## src/rtl/siso_pkg.sv

```systemverilog
// -----------------------------------------------------------------------------
// siso_pkg
//   Shared definitions for the serial-link shift register.
//   SISO_DEF_WIDTH : default register width in bits
//   siso_word_t    : one default-width register word
// -----------------------------------------------------------------------------
package siso_pkg;

   localparam int SISO_DEF_WIDTH = 8;

   typedef logic [SISO_DEF_WIDTH-1:0] siso_word_t;

endpackage : siso_pkg

```

## src/rtl/siso_shift_register.sv

```systemverilog
// -----------------------------------------------------------------------------
// siso_shift_register
//   Parallel-load, serial-in/serial-out shift register for the serial link
//   datapath. A loaded word leaves MSB-first, one bit per enabled clock, while
//   serial_in enters at bit 0 on the same edge.
//
//   Priority at each rising edge: reset > load > enable > hold.
//
//   Optional feature (macro SISO_PARITY_EN): adds parity_out = ^shift_reg.
//
// Ports (positional order is fixed):
//   clk        in   1      rising-edge clock
//   reset      in   1      synchronous, active-high reset (clears register)
//   load       in   1      parallel load strobe
//   enable     in   1      shift enable
//   data_in    in   WIDTH  parallel load word
//   shift_reg  out  WIDTH  current register contents (registered)
//   serial_out out  1      shift_reg[WIDTH-1]
//   serial_in  in   1      serial input, shifted into bit 0
//   parity_out out  1      even parity of shift_reg (SISO_PARITY_EN only)
// -----------------------------------------------------------------------------
module siso_shift_register
   import siso_pkg::*;
#(
   parameter int WIDTH = SISO_DEF_WIDTH
) (
   input  logic             clk,
   input  logic             reset,
   input  logic             load,
   input  logic             enable,
   input  logic [WIDTH-1:0] data_in,
   output logic [WIDTH-1:0] shift_reg,
   output logic             serial_out,
   input  logic             serial_in
`ifdef SISO_PARITY_EN
   ,
   output logic             parity_out
`endif
);

   logic [WIDTH-1:0] r_shift;

   always_ff @(posedge clk) begin
      if (reset) begin
         r_shift <= '0;
      end else if (load) begin
         // Load wins over enable: no shift happens on a load edge.
         r_shift <= data_in;
      end else if (enable) begin
         r_shift <= {r_shift[WIDTH-2:0], serial_in};
      end
   end

   assign shift_reg  = r_shift;
   assign serial_out = r_shift[WIDTH-1];

`ifdef SISO_PARITY_EN
   assign parity_out = ^r_shift;
`endif

endmodule : siso_shift_register

```

## config.mk

```make
export PLATFORM = asap7
export DESIGN_NAME = siso_shift_register
export DESIGN_NICKNAME = d
export VERILOG_FILES = /design/src/rtl/siso_pkg.sv /design/src/rtl/siso_shift_register.sv
export SDC_FILE = /design/constraint.sdc
export NUM_CORES = 1
export LEC_CHECK = 0
export BUFFER_PORTS_ARGS = -buffer_cell BUFx3_ASAP7_75t_R
export CAP_MARGIN = 25
export CORE_ASPECT_RATIO = 1.1
export CORE_MARGIN = 1.2
export CORE_UTILIZATION = 35
export CORNER = BC
export CTS_CLUSTER_SIZE = 12
export DETAILED_ROUTE_END_ITERATION = 16
export HOLD_SLACK_MARGIN = 3.0
export MAX_ROUTING_LAYER = M5
export PLACE_DENSITY_LB_ADDON = 0.2
export SYNTH_ARGS = -nofsm -noshare
export SYNTH_HDL_FRONTEND = slang
export SYNTH_SLANG_ARGS = --single-unit
```

## constraint.sdc

```tcl
# times in ps, capacitances in fF
create_clock -name clk -period 270 [get_ports clk]
set_input_delay 54 -clock clk [delete_from_list [all_inputs] [get_ports clk]]
set_output_delay 54 -clock clk [all_outputs]
set_load 3 [all_outputs]
```

# Word-level counts from Yosys, hierarchy flattened
# Cells that the tools add are included.
dict set report classes {
  addsub 0
  n_mul 0
  n_div 0
  n_lt_le_gt_ge 0
  n_eq_ne 0
  shift 0
  mux 2
  bitwise 0
  reduce_logical 1
}
# op n
set ops {}
lappend ops {{2-to-1 mux 8 bit} 2}
lappend ops {{nonzero test 2 bit} 1}
dict set report totals {
  register_bits 8
  latchBits 0
  ram_bits 0
  rom_bits 0
  elab_cells 4
  memories 0
}

# Logic depth before layout (Yosys ltp)
# Gate-level depths: netlist of the first run.
dict set report depth {
  word_depth 2
  mapped_depth 5
  ltp_nobuf 3
}

# Worst setup path after synthesis of the first run
# No wires, ideal clock.
dict set report synth_timing {
  kind {input -> register}
  from {input enable}
  to {register r_shift[0] (netlist: shift_reg[0])}
  setup_ps 10.1
  arrival_ps 124.2
  required_ps 259.9
  path_slack_ps 135.7
  stages 4
  path_buffers 1
  path_cell_list {BUFx6f -> AND2x4 -> OR3x1 -> OA211x2}
}
dict set report synth_between {
  elab_chain_len 1
}
# element line
set synth_lines {}
lappend synth_lines {{start, declared} siso_shift_register.sv:30} ;# input logic enable,
lappend synth_lines {{nonzero test 2 bit (no source line)} -}
lappend synth_lines {{end signal, assigned} siso_shift_register.sv:48} ;# r_shift <= data_in;
lappend synth_lines {{end signal, assigned} siso_shift_register.sv:50} ;# r_shift <= {r_shift[WIDTH-2:0], serial_in};
lappend synth_lines {{end, declared} siso_shift_register.sv:41} ;# logic [WIDTH-1:0] r_shift;
# Every way passes these cells.
# A chain may end at the register's enable or synchronous reset.

# Worst setup path in the final report of the first run
dict set report layout_timing {
  from {register r_shift[1] (netlist: shift_reg[1])}
  to {output shift_reg[1]}
}
# element line
set layout_lines {}
lappend layout_lines {{end, declared} siso_shift_register.sv:32} ;# output logic [WIDTH-1:0] shift_reg,
# No word-level cell between the ends.

==> metrics.csv, run 1 <==
metric,value,unit
number of buffers between clock root and the deepest sink,2,
Fin Hold WS,45.35,ps
main flop type after synthesis,DFFHQNx1_ASAP7_75t_R,
Final Total Pwr,0.1089,mW
vias in the first global route,556,
wire length of the first global-routing pass,214,µm
number of endpoints with negative hold slack in the final report,0,
synthesized-area fraction occupied by and/or/nand/nor cells,0.2593,
share of the synthesized netlist area taken by xor and xnor gates,0,
Die Span X,6.444,µm
power per unit of standard cell area,12490,nW/µm²
most used standard cells in the synthesized netlist,"14 x AO21x1_ASAP7_75t_R, 11 x INVx1_ASAP7_75t_R, 8 x DFFHQNx1_ASAP7_75t_R, 8 x NOR2x1_ASAP7_75t_R, 7 x AND3x1_ASAP7_75t_R",
H-Tree Depth,1,
chip height,6.848,µm
Resized cells post-CTS,0,
top post-synthesis cells by area,"DFFHQNx1_ASAP7_75t_R 37%, AO21x1_ASAP7_75t_R 19%, NOR2x1_ASAP7_75t_R 11%",
syn_nets,69,
DIE AREA,44.13,µm²
number of buffers created by CTS,3,
number of nets in the finished design,91,
post-CTS setup-driven buffer insertion count,0,
starting density of the core,0.3892,
startpoint class of the critical path,register,
number of clock sinks,8,
TritonCTS clock tree,done,
status,finished clean,
via count normalized by instance count,4.943,
critical path required time,216,ps
largest net degree at the start of global routing,17,
Syn Std Cell Area,6.299,µm²
total number of placement rows,15,
worst-case clock skew,1.370,ps
fraction of final layout cells sized beyond drive strength 1,0.3553,
top-level port count,22,
global-route usage over all layers,0.04962,
Yosys top cell by area,DFFHQNx1_ASAP7_75t_R,
count of warnings emitted by yosys,1,
final sum of negative setup slack,0,ps
antenna fix cells,0,
total vias in the final route,524,
Tightest Pin Transition,39.00,ps
violation count after the first detailed-routing iteration,4,
critical path class,reg -> out,
type of the most critical hold path,in -> reg,
last weighted congestion value of the routability-driven placer,0.4581,
ANT nets after route,0,
compound-cell area share of the yosys netlist,0.2130,
hold buffer count at CTS,0,
total core area,16.18,µm²
area growth from synthesis to layout,38.42,%
number of filler cells placed in the layout,104,
clock root buffer master,BUFx2_ASAP7_75t_R,
largest voltage drop on the vdd net,2.585,mV
hpwl dp,99.40,µm
achievable clock frequency,6628,MHz
"share of synthesized cell area in full adder, half adder and majority cells",0,
worst-skew pair later-pin latency,28,ps
"count leader, synth",AO21x1_ASAP7_75t_R,
max-cap check violation count,0,
number of standard cells after synthesis,56,
number of detailed-routing iterations run before antenna repair,2,
category of the worst setup path capture point,primary output,
reported leakage power,5.264,nW
fraction of the yosys area taken by sequential cells,0.3704,
count of final setup violators,0,
total congestion overflow,0,
IO Port Bufs,21,
Tcrit/Tclk final,0.5588,
RSZ-0062 raised after global routing,no,
average size of a mapped cell,0.1125,µm²
fraction of synthesis flops using an asynchronous set or reset pin,0,
Max Slew Vio Count,0,
clock input transition at the sequential cells of the worst setup and hold paths,12,ps
WL per Instance,1.151,µm
worst rel slew slack,0.8781,
final core utilization,0.5387,
unique cell type count in the Yosys netlist,11,
top-area cell type share of the netlist area,0.3704,
final wirelength,122,µm
number of flip-flops under the largest register name,8,
"FF+latch count, synth",8,
number of remaining DRC errors,0,
combinational family with the most area after synthesis,simple AND/OR/NAND/NOR gates,
minimum period implied by the final worst setup slack,150.9,ps
arrival time at the worst endpoint,97,ps
worst-path fanout max,2,
[placed cells by master (no fill, tap or decap)]
cell type and count:
AND2x4_ASAP7_75t_R 1, AND3x1_ASAP7_75t_R 7, AO21x1_ASAP7_75t_R 14, BUFx2_ASAP7_75t_R 3, BUFx3_ASAP7_75t_R 21, DFFHQNx1_ASAP7_75t_R 8
INVx1_ASAP7_75t_R 11, NOR2x1_ASAP7_75t_R 8, OA211x2_ASAP7_75t_R 1, OR2x2_ASAP7_75t_R 1, OR3x1_ASAP7_75t_R 1
[power breakdown]
group / leakage [nW] / switching [mW] / internal, mW / total (mW)
combinational: 3.84 / 0.0128 / 0.0154 / 0.0282
clock: 0.130 / 0.0157 / 0.0149 / 0.0306
sequential: 1.29 / 0.00205 / 0.0481 / 0.0501
total: 5.26 / 0.0305 / 0.0784 / 0.109
[logic make-up after synthesis]
group / count (synthesis)
and+or+nand+nor: 18
DFF: 8
buffers and inverters: 15
AOI/OAI and AO/OA: 15
[worst paths after layout]
kind         slack [ps]  cells past startpoint            to    startpoint
max reg2reg         170                      3  shift_reg[0]  shift_reg[0]
min reg2reg          63                      3  shift_reg[7]  shift_reg[7]
max                 119                      2  shift_reg[1]  shift_reg[1]
min                  45                      2  shift_reg[0]    data_in[0]
[layout make-up]
type / instances / area [µm²] / area share
multi-input combinational: 33 / 2.974 / 0.3411
tap: 30 / 0.8748 / 0.1003
clock buffer: 3 / 0.2187 / 0.02508
timing repair buffer: 21 / 1.837 / 0.2107
inverter: 11 / 0.4811 / 0.05518
sequential: 8 / 2.333 / 0.2676
[layer usage]
layer  routed length, µm  up-vias  GRT usage
M4                     9       15    0.01791
M5                     7        0    0.02354
M3                    55       33    0.07242
M2                    50      259    0.07352
M6                     0        0          -
M7                     0        -          -
M1                     -      217          -
[critical path: stages (launching register included)]
cell and delay, ps:
DFFHQNx1_ASAP7_75t_R 41, INVx1_ASAP7_75t_R 12, BUFx3_ASAP7_75t_R 16
[per-stage QoR]
step | instance area, µm² | setup slack (ps) | instances
after CTS | 8.719 | 119.0 | 106
after detailed placement | 8.500 | 116.9 | 103
after global placement | 8.500 | 119.0 | 103
after floorplan | 6.299 | 135.7 | 56
final | 8.719 | 119.1 | 106
after global routing | 8.719 | 114.2 | 106
Note: power is estimated with default switching activity, not from simulation.
==> run 2, diff against run 1 <==
--- a/config.mk
+++ b/config.mk
@@ -5,6 +5,7 @@
 export SDC_FILE = /design/constraint.sdc
 export NUM_CORES = 1
 export LEC_CHECK = 0
+export ABC_AREA = 1
 export BUFFER_PORTS_ARGS = -buffer_cell BUFx3_ASAP7_75t_R
 export CAP_MARGIN = 25
 export CORE_ASPECT_RATIO = 1.1
==> constraint.sdc (replaced) <==
# times in ps, capacitances in fF
create_clock -name clk -period 140 [get_ports clk]
set_input_delay 28 -clock clk [delete_from_list [all_inputs] [get_ports clk]]
set_output_delay 28 -clock clk [all_outputs]
set_load 3 [all_outputs]
==> run 2 against run 1 <==
  * Count of clock-buffer cells in the layout did not move
  * Worst setup slack worse by 110 ps
  * Clock skew shrank 0.38 ps
  * Sequential power grew 92%
  * Register-to-register slack lost 110 ps
  * Routed wire length increased by 8.2%
  * Clock power is 90% higher
  * Utilization down 2.8 points
  * Design area increased by 16%
==> metrics.csv, run 2 <==
metric,value,unit,change
number of buffers between clock root and the deepest sink,2,,unchanged
syn_nets,76,,+10%
TritonCTS clock tree,done,,
fraction of the yosys area taken by sequential cells,0.3156,,-0.05479
largest net degree at the start of global routing,11,,-6
unique cell type count in the Yosys netlist,12,,+1
"count leader, synth",NAND2x1_ASAP7_75t_R,,
global-route usage over all layers,0.04881,,-0.0008067
top-area cell type share of the netlist area,0.3156,,-0.05479
arrival time at the worst endpoint,98,ps,about the same
top-level port count,22,,unchanged
final wirelength,132,µm,+8.2%
antenna fix cells,0,,unchanged
via count normalized by instance count,4.424,,-11%
destination of the critical timing path,shift_reg[5],,
Yosys top cell by area,DFFHQNx1_ASAP7_75t_R,,
last weighted congestion value of the routability-driven placer,0.4716,,+2.9%
starting density of the core,0.3728,,-0.01642
Tightest Pin Transition,50.09,ps,+11.09 ps
Critical Path Source,shift_reg[5],,
total core area,19.83,µm²,+23%
total number of placement rows,17,,+2
Tcrit/Tclk final,0.9021,,
worst-case clock skew,0.9892,ps,-0.3811 ps
wire length of the first global-routing pass,224,µm,+4.7%
chip height,7.219,µm,+5.4%
H-Tree Depth,1,,unchanged
clock input transition at the sequential cells of the worst setup and hold paths,12,ps,about the same
count of warnings emitted by yosys,1,,unchanged
total vias in the final route,522,,-0.38%
IO Port Bufs,21,,unchanged
number of detailed-routing iterations run before antenna repair,2,,unchanged
status,finished clean,,
count of final setup violators,0,,unchanged
most used standard cells in the synthesized netlist,"10 x NAND2x1_ASAP7_75t_R, 9 x INVx1_ASAP7_75t_R, 8 x AOI21x1_ASAP7_75t_R, 8 x DFFHQNx1_ASAP7_75t_R, 8 x OAI21x1_ASAP7_75t_R",,
worst-path fanout max,2,,unchanged
worst rel slew slack,0.8435,,-0.03467
number of clock sinks,8,,unchanged
number of nets in the finished design,99,,+8.8%
category of the worst setup path capture point,primary output,,
"FF+latch count, synth",8,,unchanged
hold buffer count at CTS,0,,unchanged
clock root buffer master,BUFx2_ASAP7_75t_R,,
largest voltage drop on the vdd net,5.240,mV,+100%
capture point of the worst reg-to-reg path,shift_reg[5],,
critical path class,reg -> out,,
DIE AREA,48.95,µm²,+11%
power per unit of standard cell area,21340,nW/µm²,+71%
type of the most critical hold path,in -> reg,,
final sum of negative setup slack,0,ps,unchanged
startpoint class of the critical path,register,,
startpoint of the worst register-to-register path,shift_reg[5],,
hpwl dp,110.7,µm,+11%
critical path required time,112,ps,-104 ps
post-CTS setup-driven buffer insertion count,0,,unchanged
WL per Instance,1.119,µm,-2.8%
total congestion overflow,0,,unchanged
minimum period implied by the final worst setup slack,126.3,ps,
Syn Std Cell Area,7.392,µm²,+17%
"commonest non-fill, non-tap cells in the layout","22 x BUFx3_ASAP7_75t_R, 10 x NAND2x1_ASAP7_75t_R, 9 x INVx1_ASAP7_75t_R",,
"setup slack, reg-to-reg",60,ps,-110 ps
fraction of synthesis flops using an asynchronous set or reset pin,0,,unchanged
top post-synthesis cells by area,"DFFHQNx1_ASAP7_75t_R 32%, AOI21x1_ASAP7_75t_R 13%, OAI21x1_ASAP7_75t_R 13%",,
final core utilization,0.5103,,-0.02844
ANT nets after route,0,,unchanged
violation count after the first detailed-routing iteration,8,,+4
depth of the worst register-to-register path,3,,unchanged
reported leakage power,5.981,nW,+14%
worst-skew pair later-pin latency,27,ps,about the same
final critical-path setup slack,13.71,ps,-105.4 ps
number of flip-flops under the largest register name,8,,unchanged
Resized cells post-CTS,0,,unchanged
achievable clock frequency,7918,MHz,
area growth from synthesis to layout,36.88,%,
vias in the first global route,518,,-6.8%
average size of a mapped cell,0.1173,µm²,+4.3%
Max Slew Vio Count,0,,unchanged
post-placement worst setup slack,10.55,ps,-106.4 ps
number of standard cells after synthesis,63,,+13%
max-cap check violation count,0,,unchanged
Die Span X,6.781,µm,+5.2%
number of buffers created by CTS,3,,unchanged
number of endpoints with negative hold slack in the final report,0,,unchanged
main flop type after synthesis,DFFHQNx1_ASAP7_75t_R,,
fraction of final layout cells sized beyond drive strength 1,0.4048,,+0.04950
number of remaining DRC errors,0,,unchanged
"most common cell after layout, fill and taps aside",BUFx3_ASAP7_75t_R,,
RSZ-0062 raised after global routing,no,,
run 2: cell count changes after synthesis, sizes merged:
cell / before / now
OA211: 1 / 0
NAND2: 0 / 10
OAI21: 0 / 8
AO21: 14 / 0
OR3: 1 / 0
INV: 11 / 10
OR2: 1 / 0
AND3: 7 / 0
AOI21: 0 / 8
AND2: 1 / 7
run 2: cells by family after synthesis:
group	after synthesis	synth area share
AND/OR/NAND/NOR	25	0.3037
AO/OA/AOI/OAI	16	0.2525
flip-flops	8	0.3156
buffers and inverters	14	0.1282
run 2: where the power goes:
part	internal, mW	switching (mW)	leakage [nW]
clock	0.0288	0.0293	0.130
combinational	0.0286	0.0332	4.55
sequential	0.0927	0.00337	1.30
run 2: worst min-delay path by stage:
stage / from / end / slack, ps / cells past startpoint
floorplan: data_in[0] / shift_reg[0] / 41 / 4
global placement: reset / shift_reg[3] / 43 / 2
detailed placement: reset / shift_reg[3] / 43 / 2
CTS: reset / shift_reg[5] / 12 / 2
global route: reset / shift_reg[4] / 12 / 2
finish: reset / shift_reg[3] / 13 / 2
run 2: critical path: stages (launching register included):
cell                  delay, ps
DFFHQNx1_ASAP7_75t_R         41
INVx1_ASAP7_75t_R            13
BUFx3_ASAP7_75t_R            17
run 2: routing by layer:
layer	GRT usage	wire length (µm)	up-vias
M7	-	0	-
M5	0.02248	9	0
M3	0.05144	45	26
M4	0.01713	7	11
M2	0.09683	69	252
M1	-	-	233
M6	-	0	0
run 2: stage by stage:
stage	cell area [µm²]	std cells	power, mW	hold slack [ps]
2_1_floorplan	7.392	63	0.1415	41.30
3_3_place_gp	9.900	115	0.1609	43.07
3_5_place_dp	9.900	115	0.1609	42.91
4_1_cts	10.12	118	0.2176	12.39
5_1_grt	10.12	118	0.2246	12.15
6_report	10.12	118	0.2160	13.05
run 2: final cells by class:
| type | count | area [µm²] |
|---|---|---|
| clock buffer | 3 | 0.2187 |
| fill | 119 | 9.710 |
| inverter | 10 | 0.5395 |
| multi-input combinational | 41 | 4.112 |
| sequential | 8 | 2.333 |
| tap | 34 | 0.9914 |
| timing repair buffer | 22 | 1.925 |
==> run 3, diff against run 2 <==
--- a/config.mk
+++ b/config.mk
@@ -8,7 +8,6 @@
 export ABC_AREA = 1
 export BUFFER_PORTS_ARGS = -buffer_cell BUFx3_ASAP7_75t_R
 export CAP_MARGIN = 25
-export CORE_ASPECT_RATIO = 1.1
 export CORE_MARGIN = 1.2
 export CORE_UTILIZATION = 35
 export CORNER = BC
==> run 3 against run 2 <==
  * Maximum frequency fell by 0.48%
  * Register-to-register slack barely moved
  * Design area did not move
  * Clock power rose by 0.7%
  * Via count fell by 0.77%
  * Sequential power barely moved
  * Worst setup slack got worse by 0.61 ps
  * Sequential cell count did not move
  * Non-clock buffer count did not move
  * Critical path depth did not move
  * Largest cell class unchanged
==> metrics.csv, run 3 (synthesized netlist as in run 2, its figures left out) <==
metric,value,unit,change
status,finished clean,,
number of nets in the finished design,99,,unchanged
crit-path max cell delay,40,ps,about the same
Resized cells post-CTS,0,,unchanged
IO Port Bufs,21,,unchanged
grt M2 use,0.08130,,-0.01552
switching power as a share of total power,0.3065,,+0.001223
minimum period implied by the final worst setup slack,126.9,ps,+0.6053 ps
violation count after the first detailed-routing iteration,1,,-7
vias in the first global route,593,,+14%
global-route usage over all layers,0.04966,,+0.0008427
critical path class,reg -> out,,
area growth from synthesis to layout,36.88,%,unchanged
total vias in the final route,518,,-0.77%
M4 layer usage reported by global route,0.01934,,+0.002211
hpwl dp,111.9,µm,+1.1%
clock power share,0.269,,about the same
last weighted congestion value of the routability-driven placer,0.4666,,-1.1%
RSZ-0062 raised after global routing,no,,
worst-skew pair later-pin latency,28,ps,about the same
Tightest Pin Transition,51.87,ps,+1.784 ps
category of the worst setup path capture point,primary output,,
via count normalized by instance count,4.466,,+0.94%
final design area excluding fillers,10.12,µm²,unchanged
number of detailed-routing iterations run before antenna repair,2,,unchanged
number of buffers between clock root and the deepest sink,2,,unchanged
Max Slew Vio Count,0,,unchanged
internal power summed over all cells,0.1506,mW,+0.40%
"most common cell after layout, fill and taps aside",BUFx3_ASAP7_75t_R,,
arrival time at the worst endpoint,99,ps,about the same
worst-case clock skew,1.132,ps,+0.1425 ps
top-level port count,22,,unchanged
worst hold path stage count,2,,unchanged
total core area,19.60,µm²,-1.2%
count of final setup violators,0,,unchanged
share of power burned in combinational logic,0.288,,+0.002
wire length of the first global-routing pass,242,µm,+8.0%
P_sw,0.06659,mW,+0.98%
number of flip-flops under the largest register name,8,,unchanged
number of buffers created by CTS,3,,unchanged
total number of placement rows,16,,-1
M3 GRT Util,0.06431,,+0.01287
H-Tree Depth,1,,unchanged
Die Span X,6.995,µm,+3.2%
startpoint class of the critical path,register,,
ANT nets after route,0,,unchanged
critical path required time,112,ps,about the same
largest voltage drop on the vdd net,5.721,mV,+9.2%
cells traversed along the worst timing path,INVx1 -> BUFx3,,
post-CTS setup-driven buffer insertion count,0,,unchanged
Tcrit/Tclk final,0.9064,,+0.004324
clock input transition at the sequential cells of the worst setup and hold paths,12,ps,about the same
worst-path fanout max,2,,unchanged
number of clock sinks,8,,unchanged
WL per Instance,1.164,µm,+4.0%
largest net degree at the start of global routing,13,,+2
depth of the worst register-to-register path,3,,unchanged
fraction of final layout cells sized beyond drive strength 1,0.4048,,unchanged
number of filler cells placed in the layout,112,,-5.9%
slowest CP cell,DFFHQNx1_ASAP7_75t_R,,
family with the most delay on the worst path,flip-flops,,
hold buffer count at CTS,0,,unchanged
area of placed instances,9.900,µm²,unchanged
power per unit of standard cell area,21470,nW/µm²,+0.58%
starting density of the core,0.3772,,+0.004433
"commonest non-fill, non-tap cells in the layout","21 x BUFx3_ASAP7_75t_R, 10 x NAND2x1_ASAP7_75t_R, 9 x INVx1_ASAP7_75t_R",,
chip height,6.995,µm,-3.1%
number of endpoints with negative hold slack in the final report,0,,unchanged
number of remaining DRC errors,0,,unchanged
antenna fix cells,0,,unchanged
sequential group share of total power,0.442,,-0.003
type of the most critical hold path,in -> reg,,
reported leakage power,6.046,nW,+1.1%
final wirelength,135,µm,+2.3%
critical path depth in cells,2,,unchanged
sum of buffers and inverters on the critical path,2,,unchanged
achievable clock frequency,7881,MHz,-0.48%
clock root buffer master,BUFx2_ASAP7_75t_R,,
worst rel slew slack,0.8379,,-0.005574
DIE AREA,48.93,µm²,about the same
final sum of negative setup slack,0,ps,unchanged
max-cap check violation count,0,,unchanged
total congestion overflow,0,,unchanged
Most Crowded Layer GR,M2,,
TritonCTS clock tree,done,,
==> run 3: cell types whose count changed in the layout (fill, tap and decap cells not counted) <==
cell,previous run,this run
BUFx3_ASAP7_75t_R,22,21
BUFx6f_ASAP7_75t_R,0,1
==> run 3: power by group through the flow <==
stage	registers (mW)	logic, mW	clock network, mW
finish	0.0961	0.0627	0.0585
global route	0.0964	0.0658	0.0636
CTS	0.0961	0.0634	0.0595
detailed placement	0.0985	0.0633	0
global placement	0.0985	0.0632	0
floorplan	0.0982	0.0433	0
==> run 3: final timing paths <==
kind                      from           end  slack [ps]
setup / recovery  shift_reg[6]  shift_reg[6]          13
hold / removal           reset  shift_reg[1]          13
setup reg to reg  shift_reg[6]  shift_reg[6]          60
hold reg to reg   shift_reg[7]  shift_reg[7]          51
==> run 3: worst reg2reg max path: cells and delay by family, from the launching register on <==
| family | cells | stage delay, ps |
|---|---|---|
| AND/OR/NAND/NOR | 1 | 9 |
| buffers and inverters | 1 | 14 |
| AO/OA/AOI/OAI | 1 | 9 |
| flip-flops | 1 | 40 |
==> run 3: layout make-up <==
class | instances | area, µm² | share of cell area
clock buffer | 3 | 0.2187 | 0.02161
multi-input combinational | 41 | 4.112 | 0.4063
tap | 32 | 0.9331 | 0.09222
inverter | 10 | 0.5395 | 0.05331
timing repair buffer | 22 | 1.983 | 0.1960
sequential | 8 | 2.333 | 0.2305
==> run 3: per-layer routing <==
metal | wire (µm) | share of wire
M7 | 0 | 0
M6 | 0 | 0
M5 | 10 | 0.074
M4 | 8 | 0.059
M3 | 54 | 0.40
M2 | 60 | 0.44
==> run 3: stage by stage <==
stage / util / power, mW / hold slack [ps] / cells / setup WS [ps]
final: 0.5164 / 0.2172 / 12.81 / 116 / 13.11
after global routing: 0.5164 / 0.2258 / 12.11 / 116 / 8.216
after floorplan: - / 0.1415 / 41.30 / 63 / 29.72
after global placement: 0.5052 / 0.1617 / 42.86 / 113 / 17.38
after detailed placement: 0.5052 / 0.1618 / 43.13 / 113 / 15.63
after CTS: 0.5164 / 0.2190 / 12.36 / 116 / 12.31
